[src/rtl/fifo_serial_tx.sv]
// Serial transmitter that pulls bytes from a one-cycle-latency FIFO and sends 8N1 frames.
// Define FIFO_TX_PARITY_EN to insert an even-parity bit after data bit 7 (8E1 frames).
module fifo_serial_tx #(
    parameter int unsigned CLKS_PER_BIT = 4
) (
    input  logic       CLK,
    input  logic       RST,
    input  logic [7:0] BUFFER_OUT,
    input  logic       EMPTY,
    input  logic       ENABLE,
    output logic       RD_EN,
    output logic       TX,
    output logic       BUSY,
    output logic       BYTE_DONE,
    output logic [7:0] BYTE_CNT
);
    localparam int unsigned BAUD_W = 8;
    localparam int unsigned BIT_W  = 3;
    localparam logic [BAUD_W-1:0] BAUD_LAST = BAUD_W'(CLKS_PER_BIT - 1);

`ifdef FIFO_TX_PARITY_EN
    typedef enum logic [2:0] {
        IDLE   = 3'd0,
        FETCH  = 3'd1,
        LOAD   = 3'd2,
        START  = 3'd3,
        DATA   = 3'd4,
        STOP   = 3'd5,
        PARITY = 3'd6
    } state_t;
`else
    typedef enum logic [2:0] {
        IDLE  = 3'd0,
        FETCH = 3'd1,
        LOAD  = 3'd2,
        START = 3'd3,
        DATA  = 3'd4,
        STOP  = 3'd5
    } state_t;
`endif

    state_t            state_q, state_d;
    logic [BAUD_W-1:0] baud_q, baud_d;
    logic [BIT_W-1:0]  bit_q, bit_d;
    logic [7:0]        shift_q, shift_d;
    logic [7:0]        cnt_q, cnt_d;
    logic              tx_q, tx_d;
    logic              rd_q, rd_d;
    logic              busy_q, busy_d;
    logic              done_q, done_d;
    logic              baud_tc;
`ifdef FIFO_TX_PARITY_EN
    logic              par_q, par_d;
`endif

    assign baud_tc = (baud_q == BAUD_LAST);

    // Next-state logic; outputs are decoded from the next state so the flops line up with the state.
    always_comb begin
        state_d = state_q;
        baud_d  = baud_q;
        bit_d   = bit_q;
        shift_d = shift_q;
        cnt_d   = cnt_q;
`ifdef FIFO_TX_PARITY_EN
        par_d   = par_q;
`endif
        case (state_q)
            IDLE: begin
                if (ENABLE && !EMPTY) state_d = FETCH;
            end
            FETCH: begin
                state_d = LOAD;
            end
            LOAD: begin
                shift_d = BUFFER_OUT;
`ifdef FIFO_TX_PARITY_EN
                par_d   = ^BUFFER_OUT;
`endif
                baud_d  = '0;
                bit_d   = '0;
                state_d = START;
            end
            START: begin
                if (baud_tc) begin
                    baud_d  = '0;
                    state_d = DATA;
                end else begin
                    baud_d = baud_q + BAUD_W'(1);
                end
            end
            DATA: begin
                if (baud_tc) begin
                    baud_d  = '0;
                    shift_d = {1'b0, shift_q[7:1]};
                    if (bit_q == BIT_W'(7)) begin
`ifdef FIFO_TX_PARITY_EN
                        state_d = PARITY;
`else
                        state_d = STOP;
`endif
                    end else begin
                        bit_d = bit_q + BIT_W'(1);
                    end
                end else begin
                    baud_d = baud_q + BAUD_W'(1);
                end
            end
`ifdef FIFO_TX_PARITY_EN
            PARITY: begin
                if (baud_tc) begin
                    baud_d  = '0;
                    state_d = STOP;
                end else begin
                    baud_d = baud_q + BAUD_W'(1);
                end
            end
`endif
            STOP: begin
                if (baud_tc) begin
                    baud_d  = '0;
                    cnt_d   = cnt_q + 8'd1;
                    state_d = (ENABLE && !EMPTY) ? FETCH : IDLE;
                end else begin
                    baud_d = baud_q + BAUD_W'(1);
                end
            end
            default: begin
                state_d = IDLE;
            end
        endcase

        tx_d = 1'b1;
        case (state_d)
            START:   tx_d = 1'b0;
            DATA:    tx_d = shift_d[0];
`ifdef FIFO_TX_PARITY_EN
            PARITY:  tx_d = par_d;
`endif
            default: tx_d = 1'b1;
        endcase
        rd_d   = (state_d == FETCH);
        busy_d = (state_d != IDLE);
        done_d = (state_d == STOP) && (baud_d == BAUD_LAST);
    end

    // State and output registers.
    always_ff @(posedge CLK) begin
        if (RST) begin
            state_q <= IDLE;
            baud_q  <= '0;
            bit_q   <= '0;
            shift_q <= '0;
            cnt_q   <= '0;
            tx_q    <= 1'b1;
            rd_q    <= 1'b0;
            busy_q  <= 1'b0;
            done_q  <= 1'b0;
`ifdef FIFO_TX_PARITY_EN
            par_q   <= 1'b0;
`endif
        end else begin
            state_q <= state_d;
            baud_q  <= baud_d;
            bit_q   <= bit_d;
            shift_q <= shift_d;
            cnt_q   <= cnt_d;
            tx_q    <= tx_d;
            rd_q    <= rd_d;
            busy_q  <= busy_d;
            done_q  <= done_d;
`ifdef FIFO_TX_PARITY_EN
            par_q   <= par_d;
`endif
        end
    end

    assign TX        = tx_q;
    assign RD_EN     = rd_q;
    assign BUSY      = busy_q;
    assign BYTE_DONE = done_q;
    assign BYTE_CNT  = cnt_q;

endmodule

[config.mk]
export PLATFORM = ihp-sg13g2
export DESIGN_NAME = fifo_serial_tx
export DESIGN_NICKNAME = d
export VERILOG_FILES = /design/src/rtl/fifo_serial_tx.sv
export SDC_FILE = /design/constraint.sdc
export NUM_CORES = 1
export LEC_CHECK = 0
export ABC_AREA = 1
export ABC_CLOCK_PERIOD_IN_PS = 1400
export BUFFER_PORTS_ARGS = -buffer_cell sg13g2_buf_1
export CAP_MARGIN = 20
export CORE_ASPECT_RATIO = 1.1
export CORE_MARGIN = 22
export CORE_UTILIZATION = 45
export DETAILED_ROUTE_END_ITERATION = 10
export PLACE_DENSITY = 0.74
export SLEW_MARGIN = 30
export SYNTH_ARGS = -nofsm -noshare
export SYNTH_HDL_FRONTEND = slang
export SYNTH_SLANG_ARGS = --single-unit
[constraint.sdc]
create_clock -name CLK -period 1.4 [get_ports CLK]
set_input_delay 0.07 -clock CLK [delete_from_list [all_inputs] [get_ports CLK]]
set_output_delay 0.07 -clock CLK [all_outputs]
set_load 0.01 [all_outputs]
# Word-level counts from Yosys, hierarchy flattened
# Index checks and enable logic that the tools add are counted.
[op_classes] addsub=3 mul=0 div_mod_pow=0 n_lt_le_gt_ge=0 eq_ne=14 shift=0 muxes=15 n_bitwise=0 reduce_logical=10
[op_table] op="8-bit one-hot mux with 2 select lines" count=2
[op_table] op="3-bit 2-to-1 mux" count=7
[op_table] op="3-bit one-hot mux with 6 select lines" count=1
[op_table] op="8-bit by 1-bit adder with 8-bit output (second input constant)" count=2
[op_table] op="8-bit by 2-bit equality test with 1-bit output (second input constant)" count=2
[op_table] op="8-bit 2-to-1 mux" count=2
[op_table] op="3-bit equality test (second input constant)" count=5
[op_table] op="3-bit by 2-bit equality test with 1-bit output (second input constant)" count=3
[op_table] op="3-bit by 1-bit equality test with 1-bit output (second input constant)" count=2
[op_table] op="3-bit one-hot mux with 2 select lines" count=1
[op_table] op="2-bit != test (second input constant)" count=2
[op_table] op="2-bit AND reduction" count=2
[op_table] op="3-bit by 1-bit adder with 3-bit output (second input constant)" count=1
[op_table] op="3-bit zero test" count=1
[op_table] op="3-bit AND reduction" count=1
[op_table] op="3-bit nonzero test" count=1
[op_table] op="3-bit OR reduction" count=1
[op_table] op="1-bit logical AND" count=2
[op_table] op="1-bit one-hot mux with 2 select lines" count=1
[op_table] op="2-bit nonzero test" count=1
[op_table] op="1-bit zero test" count=1
[op_table] op="1-bit 2-to-1 mux" count=1
[totals] ff_bits=34 latch_bits=0 mem_bits_rw=0 romBits=0 inputBits=12 out_inout_bits=12 word_cells=52 memories=0

# Depth between registers and ports, before layout
# Gate-level depths: netlist (run 1).
[depth] depth_word=7 mapped_depth=12 ltp_nobuf=12

# Worst setup path before layout (run 1)
# Ideal clock, no wire load.
[synth_path] path_type="reg-to-reg" from="reg baud_q[0]" to="reg cnt_q[5], in the netlist BYTE_CNT[5]" setup_ns=0.124 arrival_ns=0.941 path_slack_ns=0.335 stages_incl_launch_ff=11 path_buffers=0 path_cell_list="dfrbpq_1 > nand2_2 > inv_2 > nand2_2 > nor2_2 > nand2_2 > nor2_2 > nand2_2 > nor2b_2 > xnor2_1 > nor2_1"
[synth_between] elab_chain_cells=2
[synth_lines] element="start, declared" line="43" source="logic [BAUD_W-1:0] baud_q, baud_d;"
[synth_lines] element="start signal, assigned" line="164" source="baud_q <= baud_d;"
[synth_lines] element="8-bit by 2-bit equality test with 1-bit output" line="56" source="assign baud_tc = (baud_q == BAUD_LAST);"
[synth_lines] element="2-bit AND reduction (no line)"
[synth_lines] element="end signal, assigned" line="167" source="cnt_q <= cnt_d;"
[synth_lines] element="end, declared" line="46" source="logic [7:0] cnt_q, cnt_d;"
# No other way between the ends.
# A chain may end at the register's enable or synchronous reset.

# Final worst setup path (run 1)
[layout_path] from="reg baud_q[0]" to="reg tx_q, in the netlist TX"
[layout_between] elab_chain_cells=5 elab_cells_between_ends=10 cone_classes="3 x eq/ne; 7 x mux"
[layout_lines] element="8-bit by 2-bit equality test with 1-bit output (*)" line="56"
[layout_lines] element="3-bit 2-to-1 mux (on tied branches)" line="120, 85, 93"
[layout_lines] element="3-bit one-hot mux with 6 select lines" line="68" source="case (state_q)"
[layout_lines] element="3-bit equality test / 3-bit by 2-bit equality test with 1-bit output (equally long branches)" line="134" source="case (state_d)"
[layout_lines] element="1-bit one-hot mux with 2 select lines (*)" line="134"
[layout_lines] element="end signal, assigned" line="168" source="tx_q <= tx_d;"
[layout_lines] element="end, declared" line="47" source="logic tx_q, tx_d;"
# Mark *: on every way between the ends. The rest lies on a longest branch, timed or not. The select of a mux whose other input is x is not followed.

==> impl_metrics.tcl, run 1 <==
set metrics [dict create \
    path_buf_inv 2 \
    p_total_w 0.001928 \
    crit_type "register to register" \
    syn_avg_cell_area_um2 14.79 \
    crit_chain "nand2_2 -> inv_2 -> nand2_2 -> nor2_2 -> buf_1 -> nand2_2 -> nand2_1 -> nand2_1 -> nor3_2 -> nand2_1 -> nand2_1 -> nand2_1" \
    period_needed_ns 1.260 \
    drv_fanout 0 \
    hp-class "input pin to register" \
    ys_ff_latch 34 \
    ios 24 \
    fin_crit_sh_pct 90.03 \
    clock_latency_ns 0.23 \
    wl_um 5466 \
    gr-usage-all-layers_pct 4.903 \
    final-setup-viol-count 0 \
    slowest_delay_ns 0.22 \
    layout_commonest_cell "nand2_1" \
    synthTopCellsByArea "dfrbpq_1, nand2_1, nor2_1, a21oi_1, inv_1" \
    relSlewSlack_pct 92.25 \
    wl_per_cell_um 18.40 \
    core_um2 7053 \
    status "complete, no violations" \
    first_pass_iters 4 \
    critical_path_arrival_ns 1.37 \
    skew_ns 0.003999 \
    layout_common_cells "nand2_1, nor2_1, dfrbpq_1, tiehi, buf_1" \
    slowest_stage "dfrbpq_1" \
    die_h_um 133.6 \
    synth.top_cell.area_share_pct 50.72 \
    whs_ns 0.04578 \
    numCtsBuffers 9 \
    via_per_inst 5.145 \
    io_buffers 23 \
    n_antenna_cell 0 \
    final_cell_area_um2 3866 \
    initial_core_util_pct 46.57 \
    grt_pass1_vias 1517 \
    num_rows 23 \
    drive_gt1_share_pct 10.77 \
    nets 305 \
    clockBufferDepth 2 \
    grt_overflow 0 \
    clk_pin_slew_worst_paths_ns 0.04 \
    yosysSeqAreaShare_pct 50.72 \
    ys_warn_count 1 \
    power_leakage_nw 207.7 \
    antenna_left 0 \
    vias 1528 \
    antenna_found_initial 0 \
    gp_congestion 0.4887 \
    syn2layout_area_growth_pct 17.73 \
    grt_setup_unrepaired "false" \
    maxCapViolCount 0 \
    ys_types 27 \
    startpoint_type "register" \
    drt-initial-drc-count 58 \
    final_max_slew_viol_count 0 \
    cts_tree "done" \
    clock_tree.root_cell "buf_4" \
    n_tap_cell 0 \
    syn_inst 222 \
    ctsHtreeMaxLevel 3 \
    die_width_um 125.5 \
    fin_tns_setup_ns 0 \
    cp_max_fo 5 \
    grt_pass1_wl_um 8964 \
    cp_top_family "simple AND/OR/NAND/NOR gates" \
    worst_pin_slew_ns 0.1943 \
    power.density_nw_per_um2 498.5 \
    grt_max_degree 9 \
    dieArea_um2 16760 \
    cts_hold_buf 0 \
    fin_util_pct 54.82 \
    synth_top_cell_by_area "dfrbpq_1" \
    cts.sinks 34 \
    syn_area_um2 3284 \
    max_clock_freq_ghz 0.7934 \
    hold_violations 0 \
    cp_common_cell "nand2_1" \
    place_hpwl_um 4189 \
    ir_drop_mv 3.811 \
    remaining_drc_errors 0 \
    worst_ep_required_time_ns 1.51 \
    postPlaceCellArea_um2 3681 \
    cp-end-kind "register" \
]
## registers in the layout (all words and copies together), names as in the netlist
| name | flops |
|---|---|
| BUSY | 1 |
| BYTE_CNT | 8 |
| BYTE_DONE | 1 |
| RD_EN | 1 |
| TX | 1 |
| baud_q | 8 |
| bit_q | 3 |
| shift_q | 8 |
| state_q | 3 |
## metal layers
layer	wire length (µm)	global-route usage (%)	up-vias
Metal1	-	-	855
Metal3	2040	6.516	41
Metal2	3242	14.09	632
Metal4	182	0	0
Metal5	0	0	-
## cell families after synthesis
family / after synthesis / share of synthesized area [%]
and+or+nand+nor: 127 / 32.38
other: 1 / 0.2210
DFF: 34 / 50.72
xor gates and xnor gates: 6 / 2.652
buffers and inverters: 24 / 5.139
AOI/OAI and AO/OA: 30 / 8.887
## synth_stat cells
master     n
nor2b_1    7
o21ai_1    5
dfrbpq_1  34
xnor2_1    4
nor2b_2    2
a21oi_1   16
nor3_1     8
nand2_1   43
and2_1     1
buf_8      1
nand4_1    1
nand3b_1   1
inv_2      2
buf_1      3
nand2b_1   2
xor2_1     2
nand3_1    8
nor3_2     2
a22oi_1    8
inv_4      2
nor2_1    37
and3_1     1
a21oi_2    1
nand2_2    7
nor2_2     7
tiehi      1
inv_1     16
## worst paths after layout
check,from,to,slack (ns),cells past startpoint
min reg2reg,bit_q[2],bit_q[2],0.29,2
min,BUFFER_OUT[7],shift_q[7],0.05,3
max reg2reg,baud_q[0],TX,0.14,12
max,baud_q[0],TX,0.14,12
## timing repair
item                                    4_1_cts  5_1_grt
endpoints found under the setup margin        0        1
setup buffers                                 0        3
endpoints found under the hold margin         0        0
gates resized for setup                       0        0
## worst min-delay path, cell delays in order
cell and delay (ns):
buf_1 0.05, a22oi_1 0.07, nor2_1 0.04
## power by group
group / switching, W / internal, W
registers: 0.00000944 / 0.00134
clock network: 0.000237 / 0.000248
logic: 0.0000649 / 0.0000316
total: 0.000311 / 0.00162
## metrics by stage
stage                     setup slack [ns]  instances
after floorplan                     0.3350        255
after global placement              0.1993        279
after detailed placement            0.1628        279
after CTS                           0.1369        294
after global routing               0.01402        297
final                               0.1396        297
## layout make-up
| class | count | area [µm²] |
|---|---|---|
| Clock inverter | 6 | 32.66 |
| Inverter | 20 | 123.4 |
| Fill cell | 427 | 3186 |
| Tie cell | 34 | 246.8 |
| Clock buffer | 9 | 130.6 |
| Timing Repair Buffer | 31 | 225.0 |
| Multi-Input combinational cell | 163 | 1442 |
| Sequential cell | 34 | 1666 |
(Power assumes the default switching activity.)
==> inputs of run 2 (changes only) <==
--- a/config.mk
+++ b/config.mk
@@ -6,14 +6,14 @@
 export NUM_CORES = 1
 export LEC_CHECK = 0
 export ABC_AREA = 1
-export ABC_CLOCK_PERIOD_IN_PS = 1400
+export ABC_CLOCK_PERIOD_IN_PS = 1500
 export BUFFER_PORTS_ARGS = -buffer_cell sg13g2_buf_1
 export CAP_MARGIN = 20
 export CORE_ASPECT_RATIO = 1.1
 export CORE_MARGIN = 22
 export CORE_UTILIZATION = 45
 export DETAILED_ROUTE_END_ITERATION = 10
-export PLACE_DENSITY = 0.74
+export PLACE_DENSITY = 0.66
 export SLEW_MARGIN = 30
 export SYNTH_ARGS = -nofsm -noshare
 export SYNTH_HDL_FRONTEND = slang
==> constraint.sdc (replaced) <==
create_clock -name CLK -period 1.5 [get_ports CLK]
set_input_delay 0.075 -clock CLK [delete_from_list [all_inputs] [get_ports CLK]]
set_output_delay 0.075 -clock CLK [all_outputs]
set_load 0.05 [all_outputs]
==> run 2 against run 1 <==
Effect of this change:
- first-iteration DRC count is 19% lower
- sequential share of layout area hardly changed
- total power is 6.6% lower
- die area stayed put
- sequential power is 7% lower
- clock skew is 0.0014 ns higher
- worst hold slack better by 0.00068 ns
- register-to-register slack better by 0.12 ns
- count of clock-buffer cells in the layout stayed put
- non-clock buffer count is 2 lower
- final area hardly changed
- critical endpoint is now bit_q[1]
- combinational power is 2% higher
==> impl_metrics.tcl, run 2 (synthesis gave the netlist of run 1 again) <==
set metrics [dict create \
    drv_fanout 0 \
    worst_pin_slew_ns 0.2274 \
    p_switching_w 0.0002898 \
    regArea_um2 1666 \
    fill_cells 416 \
    grt_setup_unrepaired "false" \
    drive_gt1_share_pct 11.19 \
    clockBufferDepth 2 \
    ios 24 \
    clock_tree.root_cell "buf_4" \
    worst_ep_required_time_ns 1.60 \
    power.share.clock_pct 24.8 \
    final-setup-viol-count 0 \
    period_needed_ns 1.241 \
    nets 303 \
    remaining_drc_errors 0 \
    max_clock_freq_ghz 0.8061 \
    dieArea_um2 16760 \
    numCtsBuffers 9 \
    io_buffers 23 \
    hp-class "input pin to register" \
    cp_max_fo 8 \
    power.density_nw_per_um2 465.6 \
    wl_um 5222 \
    hold_violations 0 \
    cts_tree "done" \
    seq_power_share_pct 69.8 \
    fin_crit_sh_pct 82.71 \
    cts.sinks 34 \
    core_um2 7053 \
    first_pass_iters 4 \
    antenna_found_initial 0 \
    startpoint_type "register" \
    status "complete, no violations" \
    multiInputGateArea_um2 1442 \
    initial_core_util_pct 46.57 \
    layout_commonest_cell "nand2_1" \
    clk_pin_slew_worst_paths_ns 0.04 \
    power_leakage_nw 210.4 \
    n_antenna_cell 0 \
    layout_common_cells "nand2_1, nor2_1, dfrbpq_1, tiehi, buf_1" \
    final_max_slew_viol_count 0 \
    clock_latency_ns 0.23 \
    wl_per_cell_um 17.70 \
    vias 1438 \
    grt_max_degree 9 \
    antenna_left 0 \
    cp-end-kind "register" \
    fin_tns_setup_ns 0 \
    grt_overflow 0 \
    syn2layout_area_growth_pct 17.79 \
    place_hpwl_um 4095 \
    num_rows 23 \
    maxCapViolCount 0 \
    p_int_w 0.001511 \
    via_per_inst 4.875 \
    grt_pass1_wl_um 8726 \
    gr-usage-all-layers_pct 4.786 \
    relSlewSlack_pct 90.93 \
    switching_share_pct 16.09 \
    die_h_um 133.6 \
    ctsHtreeMaxLevel 3 \
    grt_pass1_vias 1508 \
    pwr-share-comb_pct 5.5 \
    ir_drop_mv 6.453 \
    gp_congestion 0.4919 \
    whs_ns 0.04646 \
    crit_type "register to register" \
    drt-initial-drc-count 47 \
    n_tap_cell 0 \
    die_width_um 125.5 \
    skew_ns 0.005374 \
    critical_path_arrival_ns 1.34 \
]
==> run 2: final cells by class <==
| type | instances | area share (%) |
|---|---|---|
| tie cells | 34 | 6.379 |
| repair buffers | 29 | 5.863 |
| clock inverters | 6 | 0.8443 |
| flip-flops and latches | 34 | 43.06 |
| multi-input cells | 163 | 37.29 |
| inverters | 20 | 3.189 |
| clock buffers | 9 | 3.377 |
==> run 2: metrics by stage <==
| stage | std cells | utilization (%) | setup WS [ns] | cell area, µm² | power (W) |
|---|---|---|---|---|---|
| global route | 295 | 54.85 | 0.08110 | 3868 | 0.001877 |
| CTS | 295 | 54.85 | 0.2390 | 3868 | 0.001822 |
| global placement | 279 | 52.30 | 0.2914 | 3689 | 0.001367 |
| floorplan | 255 | - | 0.4032 | 3524 | 0.001344 |
| detailed placement | 279 | 52.30 | 0.2604 | 3689 | 0.001367 |
| finish | 295 | 54.85 | 0.2594 | 3868 | 0.001801 |
==> run 2: routing by layer <==
metal	up-vias	wire, µm	global-route usage [%]
Metal5	-	0	0
Metal4	0	45	0
Metal3	13	1950	6.452
Metal2	574	3226	13.63
Metal1	851	-	-
==> run 2: path summary, 6_finish.rpt <==
kind | from | end | slack, ns | depth (start not counted)
worst max-delay path | baud_q[0] | bit_q[1] | 0.26 | 12
worst min-delay path | BUFFER_OUT[7] | shift_q[7] | 0.05 | 3
worst max register to register | baud_q[0] | bit_q[1] | 0.26 | 12
worst min register to register | bit_q[2] | bit_q[2] | 0.29 | 2
==> run 2: power by group through the flow <==
stage | clock (W) | sequential [W] | combinational (W)
after detailed placement | 0 | 0.00127 | 0.0000965
final | 0.000446 | 0.00126 | 0.0000984
after CTS | 0.000467 | 0.00126 | 0.0000986
after global routing | 0.000509 | 0.00126 | 0.000113
after global placement | 0 | 0.00127 | 0.0000962
after floorplan | 0 | 0.00128 | 0.0000665
==> run 2: worst max-delay path: stages (launching register included) <==
cell	delay, ns
dfrbpq_1	0.23
nand2_2	0.11
inv_2	0.04
nand2_2	0.04
nor2_2	0.14
nand2_2	0.12
inv_4	0.07
nor2_2	0.09
nor2_2	0.08
nor2_2	0.05
nor2b_2	0.06
nor2_1	0.04
nor2_1	0.06
==> run 2: what timing repair did <==
action / in CTS / in global routing
hold endpoints to repair: 1 / 0
setup buffers: 0 / 0
hold buffers: 1 / 0
gates resized for setup: 0 / 0
